**config.mk**
```make
export PLATFORM = asap7
export DESIGN_NAME = clb_cfg_loader
export DESIGN_NICKNAME = d
export VERILOG_FILES = /design/src/rtl/clb_cfg_loader.sv
export SDC_FILE = /design/constraint.sdc
export NUM_CORES = 1
export LEC_CHECK = 0
export BUFFER_PORTS_ARGS = -buffer_cell BUFx2_ASAP7_75t_R
export CORE_UTILIZATION = 47
export CORNER = BC
export CTS_CLUSTER_SIZE = 20
export DETAILED_ROUTE_END_ITERATION = 10
export PLACE_DENSITY = 0.72
export SETUP_SLACK_MARGIN = 15.0
export SYNTH_ARGS = -nofsm -noshare
export SYNTH_HDL_FRONTEND = slang
export SYNTH_SLANG_ARGS = --single-unit
```
**constraint.sdc**
```tcl
# times in ps, capacitances in fF
create_clock -name K -period 310 [get_ports K]
set_input_delay 62 -clock K [delete_from_list [all_inputs] [get_ports K]]
set_output_delay 62 -clock K [all_outputs]
set_load 2 [all_outputs]
```
**src/rtl/clb_cfg_loader.sv**
```systemverilog
// -----------------------------------------------------------------------------
// clb_cfg_loader
//   Serial configuration loader (write side of the CLB config interface).
//   Hunts for the 8-bit preamble 8'b1111_0010 in the serial stream. It then
//   receives NUM_CLB frames. Each frame is a start '0', CFG_W data bits sent
//   MSB first, an optional parity bit, and a stop '1'. Each good frame is
//   delivered as one parallel word written to CLB config register CFG_ADDR.
//
//   Optional feature macro: CLB_CFG_PARITY_EN
//     defined   : each frame carries one even-parity bit after the data bits.
//                 A parity mismatch sends the loader to the error state.
//     undefined : there is no parity bit, and DATA goes straight to STOP.
//
// Ports
//   K         in   clock, rising edge
//   RST_N     in   asynchronous active-low reset
//   PROG_N    in   synchronous restart (0 = abort to HUNT, clear DONE/ERR)
//   DIN       in   serial config bit
//   DIN_VLD   in   DIN qualifier; 0 stalls all state and counters
//   CFG_DATA  out  config word for CLB CFG_ADDR, held until the next write
//   CFG_ADDR  out  target CLB index
//   CFG_WE    out  one-cycle write strobe
//   BUSY      out  frame reception in progress (DATA/PAR/STOP)
//   DONE      out  all NUM_CLB frames loaded (sticky until PROG_N/RST_N)
//   ERR       out  framing or parity error (sticky until PROG_N/RST_N)
// -----------------------------------------------------------------------------
module clb_cfg_loader #(
   parameter int CFG_W   = 37,
   parameter int NUM_CLB = 4,
   parameter int AW      = 2
) (
   input  logic             K,
   input  logic             RST_N,
   input  logic             PROG_N,
   input  logic             DIN,
   input  logic             DIN_VLD,
   output logic [CFG_W-1:0] CFG_DATA,
   output logic [AW-1:0]    CFG_ADDR,
   output logic             CFG_WE,
   output logic             BUSY,
   output logic             DONE,
   output logic             ERR
);

   localparam logic [7:0]     PREAMBLE = 8'b1111_0010;
   localparam int             BCW      = $clog2(CFG_W);
   localparam logic [BCW-1:0] LAST_BIT = BCW'(CFG_W - 1);
   localparam logic [AW-1:0]  LAST_CLB = AW'(NUM_CLB - 1);

`ifdef CLB_CFG_PARITY_EN
   typedef enum logic [2:0] {HUNT, START, DATA, PAR, STOP, DONE_S, ERR_S} state_t;
`else
   typedef enum logic [2:0] {HUNT, START, DATA, STOP, DONE_S, ERR_S} state_t;
`endif

   state_t             state, state_nxt;
   logic [7:0]         win;
   logic [7:0]         win_nxt;
   logic [CFG_W-1:0]   shift_reg;
   logic [BCW-1:0]     bit_ctr;
   logic [AW-1:0]      frame_ctr;
   logic               wr_frame;
`ifdef CLB_CFG_PARITY_EN
   logic               par_acc;
`endif

   // State register
   always_ff @(posedge K or negedge RST_N) begin
      if (!RST_N) state <= HUNT;
      else        state <= state_nxt;
   end

   // Next-state logic. wr_frame marks the clock that accepts a good stop bit.
   always_comb begin
      state_nxt = state;
      win_nxt   = {win[6:0], DIN};
      wr_frame  = 1'b0;
      if (DIN_VLD) begin
         case (state)
            HUNT:  if (win_nxt == PREAMBLE) state_nxt = START;
            START: if (!DIN) state_nxt = DATA;
            DATA: begin
               if (bit_ctr == LAST_BIT) begin
`ifdef CLB_CFG_PARITY_EN
                  state_nxt = PAR;
`else
                  state_nxt = STOP;
`endif
               end
            end
`ifdef CLB_CFG_PARITY_EN
            // Even parity: the XOR of the data bits and the parity bit must be 0.
            PAR:   state_nxt = (par_acc ^ DIN) ? ERR_S : STOP;
`endif
            STOP: begin
               if (DIN) begin
                  wr_frame  = 1'b1;
                  state_nxt = (frame_ctr == LAST_CLB) ? DONE_S : START;
               end else begin
                  state_nxt = ERR_S;
               end
            end
            default: ;
         endcase
      end
      // PROG_N overrides any bit accepted on the same clock.
      if (!PROG_N) begin
         state_nxt = HUNT;
         wr_frame  = 1'b0;
      end
   end

   // Datapath: preamble window, shift register, counters, output registers.
   always_ff @(posedge K or negedge RST_N) begin
      if (!RST_N) begin
         win       <= '0;
         shift_reg <= '0;
         bit_ctr   <= '0;
         frame_ctr <= '0;
         CFG_DATA  <= '0;
         CFG_ADDR  <= '0;
         CFG_WE    <= 1'b0;
`ifdef CLB_CFG_PARITY_EN
         par_acc   <= 1'b0;
`endif
      end else begin
         CFG_WE <= wr_frame;
         if (wr_frame) begin
            CFG_DATA <= shift_reg;
            CFG_ADDR <= frame_ctr;
            // The counter stops at the last frame; DONE_S absorbs anything after it.
            if (frame_ctr != LAST_CLB) frame_ctr <= frame_ctr + AW'(1);
         end
         if (!PROG_N) begin
            win       <= '0;
            bit_ctr   <= '0;
            frame_ctr <= '0;
         end else if (DIN_VLD) begin
            case (state)
               // Clear the window on a match so a later return to HUNT starts fresh.
               HUNT:  win <= (win_nxt == PREAMBLE) ? 8'h00 : win_nxt;
               START: begin
                  bit_ctr <= '0;
`ifdef CLB_CFG_PARITY_EN
                  par_acc <= 1'b0;
`endif
               end
               DATA: begin
                  shift_reg <= {shift_reg[CFG_W-2:0], DIN};
                  bit_ctr   <= bit_ctr + BCW'(1);
`ifdef CLB_CFG_PARITY_EN
                  par_acc   <= par_acc ^ DIN;
`endif
               end
               default: ;
            endcase
         end
      end
   end

`ifdef CLB_CFG_PARITY_EN
   assign BUSY = (state == DATA) || (state == PAR) || (state == STOP);
`else
   assign BUSY = (state == DATA) || (state == STOP);
`endif
   assign DONE = (state == DONE_S);
   assign ERR  = (state == ERR_S);

endmodule

```
==> results of run 1 <==
-- critical path, stage by stage (launching register included) --
cell and delay (ps):
DFFASRHQNx1 66, INVx1 28, AND3x1 21, BUFx2 16
-- per-layer routing --
metal / routed length, µm / vias up / track usage, %
M1: - / 1476 / -
M3: 466 / 194 / 13.5
M4: 83 / 41 / 2.09
M7: 0 / - / 0
M5: 36 / 0 / 2.75
M6: 0 / 0 / 0
M2: 401 / 2143 / 16.9
-- placed cells by master (no fill, tap or decap), drive strengths merged, types with 2 or more instances in the layout --
| cell type | n |
|---|---|
| AND2 | 41 |
| AND3 | 9 |
| AND4 | 3 |
| AO21 | 7 |
| AO32 | 3 |
| AOI21 | 39 |
| BUF | 65 |
| DFFASRHQN | 95 |
| INV | 58 |
| NAND2 | 49 |
| NOR2 | 4 |
| OA21 | 45 |
| OA211 | 4 |
| OAI21 | 4 |
| OAI22 | 2 |
| OR2 | 3 |
| OR3 | 4 |
| OR4 | 3 |
| OR5 | 4 |
| TIEHI | 95 |
-- path summary, 6_finish.rpt --
| check | from | endpoint | slack (ps) |
|---|---|---|---|
| max reg2reg | state[1] | CFG_DATA[30] | 81 |
| min | RST_N | CFG_WE | 21 |
| min reg2reg | win[6] | win[6] | 40 |
| min in group K | DIN | shift_reg[0] | 34 |
| max | state[2] | DONE | 65 |
| max in group asynchronous | RST_N | win[6] | 213 |
-- power by group through the flow --
stage | registers (mW) | logic (mW) | clock network (mW)
2_1_floorplan | 0.324 | 0.0247 | 0
5_1_grt | 0.314 | 0.0409 | 0.306
6_report | 0.314 | 0.0378 | 0.288
4_1_cts | 0.314 | 0.0376 | 0.292
3_3_place_gp | 0.324 | 0.0371 | 0
3_5_place_dp | 0.324 | 0.0375 | 0
-- kinds of logic after synthesis --
group | count (synthesis) | synth area share (%)
AOI/OAI and AO/OA | 108 | 18.8
xor gates and xnor gates | 1 | 0.251
buffers and inverters | 75 | 7.45
DFF | 95 | 56.3
other | 1 | 0.0683
and+or+nand+nor | 121 | 17.2
-- area by class of cell --
| class | instances | area (µm²) |
|---|---|---|
| tie cells | 95 | 4.16 |
| inverters | 53 | 2.35 |
| clock buffers | 11 | 1.39 |
| clock inverters | 5 | 0.452 |
| well taps | 84 | 2.45 |
| flip-flops and latches | 95 | 36.0 |
| repair buffers | 54 | 4.33 |
| fillers | 693 | 57.3 |
| multi-input cells | 230 | 23.2 |
-- per-stage QoR --
stage / utilization [%] / worst slack [ps] / hold WS, ps / power (mW) / cell area [µm²]
floorplan: - / 133 / 37.1 / 0.349 / 68.1
CTS: 56.4 / 65.3 / 23.6 / 0.644 / 74.3
finish: 56.4 / 65.3 / 21.1 / 0.640 / 74.3
global placement: 55.0 / 76.7 / 39.4 / 0.361 / 72.5
global route: 56.4 / 56.8 / 20.5 / 0.661 / 74.3
detailed placement: 55.0 / 73.5 / 39.2 / 0.362 / 72.5
==> out/metrics.yaml, run 1 <==
outcome: "finished, final reports clean"
first_iter_violations: 104
start_util_pct: 48.6
synthTopCellsByArea: "DFFASRHQNx1 (56%), OA21x2 (7.2%), AOI21x1 (7.1%)"
worstMarginPinSlew_ps: 91.9
die_w_um: 13.7
cp.required_ps: 248
grtUsageTotal_pct: 7.11
p_int_mw: 0.444
ioPinCount: 48
place_inst: 611
grt-ovfl-total: 0
hold_violations: 0
drt_pass1_iterations: 3
switching_share_pct: 30.7
dieArea_um2: 187
synthFlopType: "DFFASRHQNx1"
grt_pass1_wl_mm: 1.71
synth_warnings: 1
reg2reg_depth: 4
grt_max_degree: 44
rsz0062_at_grt: "no"
synth_cells: 401
totalWireLength_um: 987
port_buffers: 47
layout-drive-gt1-share_pct: 31.1
cts_tree: "built"
p_sw_mw: 0.196
syn_avg_cell_area_um2: 0.160
fin_skew_ps: 3.58
clk_pin_slew_ps: 21
routedWlPerCell_um: 1.57
ys_ff_latch: 95
relSlewSlack_pct: 71.3
cts_hold_buf: 0
ir_drop_mv: 2.69
max_freq_mhz: 4090
cp-end-kind: "output port"
fin_nets: 543
crit_type: "reg2out"
netlist.area_leader.share_pct: 56.3
power_leakage_nw: 39.4
ctsResizeCount: 0
numCtsBuffers: 9
yosys.area.top_type: "DFFASRHQNx1"
setup_viol_count_final: 0
instances_no_fill: 627
dp_hpwl_um: 709
ant_nets: 0
grt_pass1_vias: 3727
vias: 3854
diodes: 0
maxSlewViolCount: 0
place_congestion: 0.510
root_buffer: "BUFx4"
post-route-min-period_ps: 245
clkSinkCount: 95
synthDistinctLibCells: 31
finalCritPeriodShare_pct: 78.9
clk_latency_ps: 49
hp-class: "in2async"
clockBufferDepth: 2
yosysMostFrequentCell: "DFFASRHQNx1"
maxCapViolCount: 0
cp.arrival_ps: 183
postCtsSetupBuffers: 0
synth_common_cells: "DFFASRHQNx1 (95), INVx1 (51), NAND2x1 (49)"
fin_setup_tns_ps: 0
cp-start-kind: "flip-flop"
drt_drc_violations_left: 0
synthArstFlopShare_pct: 100
p_seq_share_pct: 49.1
seq_area_frac_synth_pct: 56.3
path_max_fanout: 9
powerDensity_nw_per_um2: 8610
coreArea_um2: 132
syn2layout_area_growth_pct: 16.1
p_clk_share_pct: 45.0
p_comb_share_pct: 5.9
syn_area_um2: 64.0
htreeDepth: 3
rows: 42
vias_per_cell: 6.15
fp.dieH_um: 13.7
No activity file was read; power rests on OpenSTA's default activity.
==> run 2, diff against run 1 <==
- ABC_AREA: default -> 1
- PLACE_DENSITY: 0.72 -> 0.75
- clock period: 310 -> 210 ps (I/O delays scaled with it)
==> out/metrics.yaml, run 2 <==
grt_max_degree: 48  # was 44
relSlewSlack_pct: 77.1  # was 71.3%
synth-compound-area-share_pct: 16.1  # was 18.8%
cp.required_ps: 245  # was 248 ps
max_stage_delay_ps: 56  # was 66 ps
cts_tree: "built"  # unchanged
r2r_start: "state[0]"  # was state[1]
fin_setup_tns_ps: 0  # unchanged
layout-drive-gt1-share_pct: 23.5  # was 31.1%
most-common-layout-cells: "DFFASRHQNx1 (95), TIEHIx1 (95), INVx1 (77), NOR2x1 (72), AO21x1 (51)"  # was DFFASRHQNx1 (95), TIEHIx1 (95), INVx1 (51), NAND2x1 (49), BUFx2 (47)
maxCapViolCount: 0  # unchanged
wl_m3_um: 515  # was 466 µm
rows: 43  # was 42
grt_pass1_vias: 3763  # was 3727
hp-class: "in2async"  # unchanged
dieArea_um2: 191  # was 187 µm²
clk_pin_slew_ps: 21  # about the same
drt_drc_violations_left: 0  # unchanged
dp_hpwl_um: 730  # was 709 µm
numCtsBuffers: 9  # unchanged
vias_per_cell: 5.84  # was 6.15
rsz0062_at_grt: "yes"  # was no
ys_ff_latch: 95  # unchanged
yosys.area_share.simple_pct: 19.0  # was 17.2%
crit_type: "reg2reg"  # was reg2out
synthTopCellsByArea: "DFFASRHQNx1 (55%), NOR2x1 (9.7%), AO21x1 (6.8%)"  # was DFFASRHQNx1 (56%), OA21x2 (7.2%), AOI21x1 (7.1%)
totalWireLength_mm: 1.02  # was 987 µm
place_inst: 662  # was 611
syn_area_um2: 65.9  # was 64.0 µm²
ant_nets: 0  # unchanged
final_area_um2: 78.0  # was 74.3 µm²
path_max_fanout: 47  # was 9
yosys.area.top_type: "DFFASRHQNx1"  # unchanged
powerDensity_nw_per_um2: 11700  # was 8610 nW/µm²
hold_violations: 0  # unchanged
layout_setup_ws_ps: 8.75  # was 65.3 ps
crit_end: "shift_reg[1]"  # was DONE
vias: 4027  # was 3854
cp-end-kind: "flip-flop"  # was output port
synthArstFlopShare_pct: 100  # unchanged
drt_pass1_iterations: 3  # unchanged
grtUsageTotal_pct: 6.81  # was 7.11%
ioPinCount: 48  # unchanged
coreArea_um2: 137  # was 132 µm²
synthDistinctLibCells: 29  # was 31
drt-m2-wl_um: 383  # was 401 µm
crit_start: "state[0]"  # was state[2]
instances_no_fill: 689  # was 627
reg2reg_to: "shift_reg[1]"  # was CFG_DATA[30]
post-route-min-period_ps: 201
placed_area_um2: 74.6  # was 72.5 µm²
htreeDepth: 3  # unchanged
crit_slowest_cell: "DFFASRHQNx1"  # unchanged
diodes: 0  # unchanged
fp.dieH_um: 13.8  # was 13.7 µm
power_leakage_nw: 38.4  # was 39.4 nW
maxSlewViolCount: 0  # unchanged
port_buffers: 47  # unchanged
clockBufferDepth: 2  # unchanged
first_iter_violations: 103  # was 104
finalCritPeriodShare_pct: 95.8
ir_drop_mv: 4.38  # was 2.69 mV
clk_latency_ps: 49  # about the same
synthFlopType: "DFFASRHQNx1"  # unchanged
root_buffer: "BUFx4"  # unchanged
synth_comb_area_leader: "simple AND/OR/NAND/NOR gates"  # was compound AO/OA/AOI/OAI gates
grt_pass1_wl_mm: 1.72  # was 1.71 mm
reg2reg_depth: 6  # was 4
cp-start-kind: "flip-flop"  # unchanged
max_freq_mhz: 4970
syn2layout_area_growth_pct: 18.5  # was 16.1%
fin_nets: 603  # was 543
synth_cells: 445  # was 401
synth_adder_area_share_pct: 0  # unchanged
crit_chain: "BUFx6f > NAND3x2 > NOR2x2 > NAND2x2 > BUFx12f > AO21x2"  # was INVx1 > AND3x1 > BUFx2
yosysMostFrequentCell: "DFFASRHQNx1"  # unchanged
wl_m4_um: 91  # was 83 µm
clkSinkCount: 95  # unchanged
syn_avg_cell_area_um2: 0.148  # was 0.160 µm²
seq_area_frac_synth_pct: 54.7  # was 56.3%
die_w_um: 13.8  # was 13.7 µm
cp.arrival_ps: 236  # was 183 ps
pre_cts_ws_ps: 7.96  # was 73.5 ps
setup_viol_count_final: 0  # unchanged
start_util_pct: 48.2  # was 48.6%
synth_common_cells: "DFFASRHQNx1 (95), INVx1 (77), NOR2x1 (73)"  # was DFFASRHQNx1 (95), INVx1 (51), NAND2x1 (49)
routedWlPerCell_um: 1.48  # was 1.57 µm
worstMarginPinSlew_ps: 73.2  # was 91.9 ps
fin_skew_ps: 3.40  # was 3.58 ps
place_congestion: 0.553  # was 0.510
outcome: "finished, final reports clean"  # unchanged
synth_xor_area_share_pct: 0.244  # was 0.251%
r2r_slack_ps: 9  # was 81 ps
utilization_pct: 57.1  # was 56.4%
grt-ovfl-total: 0  # unchanged
synth_warnings: 1  # unchanged
netlist.area_leader.share_pct: 54.7  # was 56.3%
[run 2: worst max-delay path: cells and delay by family (launching register included)]
| family | cells | cell delay [ps] |
|---|---|---|
| buf+inv | 2 | 40 |
| flops | 1 | 56 |
| compound gates | 1 | 26 |
| simple gates | 3 | 42 |
[run 2: cells by family (layout without fill, tap and decap cells)]
group	Yosys count	in the layout
buffers and inverters	105	169
other	1	95
flip-flops	95	95
XOR/XNOR	1	1
AO/OA/AOI/OAI	107	107
AND/OR/NAND/NOR	136	136
[run 2: timing repair]
action                                  4_1_cts  5_1_grt
setup buffers                                 8        2
pin swaps                                     1        3
endpoints found under the setup margin       61       80
endpoints found under the hold margin         4        0
resized for setup                             7       10
hold buffers                                  1        0
[run 2: layer usage]
layer	part of all wire, %	global-route usage (%)	up-vias
M7	0	0	-
M6	0	0	0
M5	2.8	2.58	0
M4	8.9	1.98	31
M3	51	13.4	192
M2	38	15.6	2228
M1	-	-	1576
[run 2: worst min path at each step]
stage | from | to | slack (ps) | cells past startpoint
final | RST_N | CFG_DATA[14] | 11 | 2
after global routing | RST_N | CFG_DATA[14] | 9 | 2
after CTS | RST_N | CFG_DATA[14] | 10 | 2
after detailed placement | win[6] | win[6] | 40 | 1
after global placement | win[6] | win[6] | 39 | 1
after floorplan | RST_N | CFG_ADDR[0] | 25 | 0
[run 2: per-stage QoR]
step                      hold slack [ps]  total power [mW]
after floorplan                      25.1             0.529
final                                11.5             0.912
after CTS                            10.5             0.918
after global routing                 9.50             0.944
after global placement               39.2             0.550
after detailed placement             39.7             0.551
[run 2: report_power, final]
part	switching (mW)	leakage, nW	internal, mW
clock network	0.229	1.16	0.144
registers	0.0158	10.1	0.445
logic	0.0526	27.1	0.0264
[run 2: cell type report]
type,instances,area (µm²)
flip-flops and latches,95,36.0
fillers,720,58.7
well taps,86,2.51
repair buffers,70,6.43
inverters,83,3.79
clock buffers,11,1.17
multi-input cells,244,23.6
tie cells,95,4.16
clock inverters,5,0.394
==> run 3, diff against run 2 <==
- CELL_PAD_IN_SITES_DETAIL_PLACEMENT: default -> 0
- CELL_PAD_IN_SITES_GLOBAL_PLACEMENT: default -> 1
- CORE_UTILIZATION: 47 -> 44
- PLACE_DENSITY: 0.75 -> 0.83
==> out/metrics.yaml, run 3 (synthesis gave the netlist of run 2 again) <==
outcome: "finished, final reports clean"  # unchanged
rsz0062_at_grt: "yes"  # unchanged
vias_per_cell: 5.79  # was 5.84
final_area_um2: 79.0  # was 78.0 µm²
ioPinCount: 48  # unchanged
worstMarginPinSlew_ps: 75.2  # was 73.2 ps
fill_cells: 810  # was 720
coreArea_um2: 148  # was 137 µm²
die_w_um: 14.2  # was 13.8 µm
clockBufferDepth: 2  # unchanged
r2r_start: "state[0]"  # unchanged
ir_drop_mv: 3.78  # was 4.38 mV
drt_drc_violations_left: 0  # unchanged
vias: 4062  # was 4027
cts_tree: "built"  # unchanged
hold_ws_ps: 11.1  # was 11.5 ps
r2r_slack_ps: 17  # was 9 ps
first_iter_violations: 72  # was 103
crit_end: "ERR"  # was shift_reg[1]
ant_nets: 0  # unchanged
grtUsageTotal_pct: 6.40  # was 6.81%
max_freq_mhz: 5010  # was 4970 MHz
dieArea_um2: 203  # was 191 µm²
hold_violations: 0  # unchanged
path_max_fanout: 4  # was 47
hp-start: "PROG_N"
syn2layout_area_growth_pct: 20.0  # was 18.5%
fin_nets: 612  # was 603
utilization_pct: 53.3  # was 57.1%
finalCritPeriodShare_pct: 95.1  # was 95.8%
reg2reg_depth: 8  # was 6
clkSinkCount: 95  # unchanged
clk_pin_slew_ps: 21  # about the same
hp-class: "in2reg"  # was in2async
diodes: 0  # unchanged
crit_start: "state[2]"  # was state[0]
fin_skew_ps: 3.52  # was 3.40 ps
maxSlewViolCount: 0  # unchanged
grt_pass1_wl_mm: 1.67  # was 1.72 mm
grt-ovfl-total: 0  # unchanged
powerDensity_nw_per_um2: 11500  # was 11700 nW/µm²
layout-drive-gt1-share_pct: 24.5  # was 23.5%
drt_pass1_iterations: 4  # was 3
reg2reg_to: "shift_reg[8]"  # was shift_reg[1]
crit_type: "reg2out"  # was reg2reg
fp.dieH_um: 14.2  # was 13.8 µm
cp-start-kind: "flip-flop"  # unchanged
maxCapViolCount: 0  # unchanged
start_util_pct: 44.4  # was 48.2%
setup_viol_count_final: 0  # unchanged
numCtsBuffers: 9  # unchanged
routedWlPerCell_um: 1.47  # was 1.48 µm
htreeDepth: 3  # unchanged
cp-end-kind: "output port"  # was flip-flop
clk_latency_ps: 49  # about the same
relSlewSlack_pct: 76.5  # was 77.1%
root_buffer: "BUFx4"  # unchanged
placed_area_um2: 74.9  # was 74.6 µm²
fin_setup_tns_ps: 0  # unchanged
cp.required_ps: 168  # was 245 ps
most-common-layout-cells: "DFFASRHQNx1 (95), TIEHIx1 (95), INVx1 (77), NOR2x1 (72), AO21x1 (51)"  # unchanged
cp.arrival_ps: 158  # was 236 ps
power_leakage_nw: 40.1  # was 38.4 nW
rows: 45  # was 43
totalWireLength_mm: 1.03  # was 1.02 mm
grt_max_degree: 42  # was 48
port_buffers: 47  # unchanged
post-route-min-period_ps: 200  # was 201 ps
place_congestion: 0.533  # was 0.553
dp_hpwl_um: 701  # was 730 µm
grt_pass1_vias: 3799  # was 3763
-- run 3: cell types whose count changed in the layout (fill, tap and decap cells not counted), sizes merged --
cell and delta:
BUF +9
-- run 3: area by class of cell --
type                    count  area, µm²  share of cell area (%)
flip-flops and latches     95       36.0                    45.6
multi-input cells         244       23.4                    29.7
repair buffers             79       7.44                    9.41
tie cells                  95       4.16                    5.26
inverters                  83       3.79                    4.80
well taps                  90       2.62                    3.32
clock buffers              11       1.17                    1.48
clock inverters             5      0.394                   0.498
-- run 3: power breakdown --
| part | internal (mW) | total (mW) | switching, mW |
|---|---|---|---|
| clock network | 0.144 | 0.372 | 0.228 |
| logic | 0.0260 | 0.0782 | 0.0521 |
| registers | 0.445 | 0.461 | 0.0161 |
-- run 3: routing by layer --
| layer | track usage [%] | vias to the layer above | routed length (µm) |
|---|---|---|---|
| M4 | 2.04 | 36 | 87 |
| M6 | 0 | 0 | 0 |
| M3 | 12.2 | 186 | 501 |
| M7 | 0 | - | 0 |
| M5 | 2.46 | 0 | 34 |
| M2 | 15.0 | 2246 | 406 |
| M1 | - | 1594 | - |
-- run 3: worst min path at each step --
stage,end,slack [ps],cells after the start
floorplan,CFG_ADDR[0],25,0
global placement,win[6],39,1
detailed placement,win[6],41,1
CTS,state[2],10,3
global route,state[2],10,3
finish,state[2],11,3
-- run 3: per-stage QoR --
step | setup slack [ps] | total power [mW] | instances
floorplan | 29.9 | 0.529 | 539
finish | 10.2 | 0.911 | 702
global route | 5.58 | 0.945 | 702
CTS | 9.75 | 0.920 | 692
global placement | 11.4 | 0.550 | 668
detailed placement | 7.69 | 0.551 | 668
-- run 3: worst max-delay path: stages (launching register included) --
cell and delay (ps):
DFFASRHQNx1 53, INVx3 10, BUFx6f 13, AND3x1 17, BUFx3 14
-- run 3: timing repair --
action,CTS,global route
setup buffers,7,6
resized for setup,7,13
cloned,0,4
hold buffers,1,0
setup endpoints to repair,75,72
endpoints found under the hold margin,1,0
pin swaps,1,5
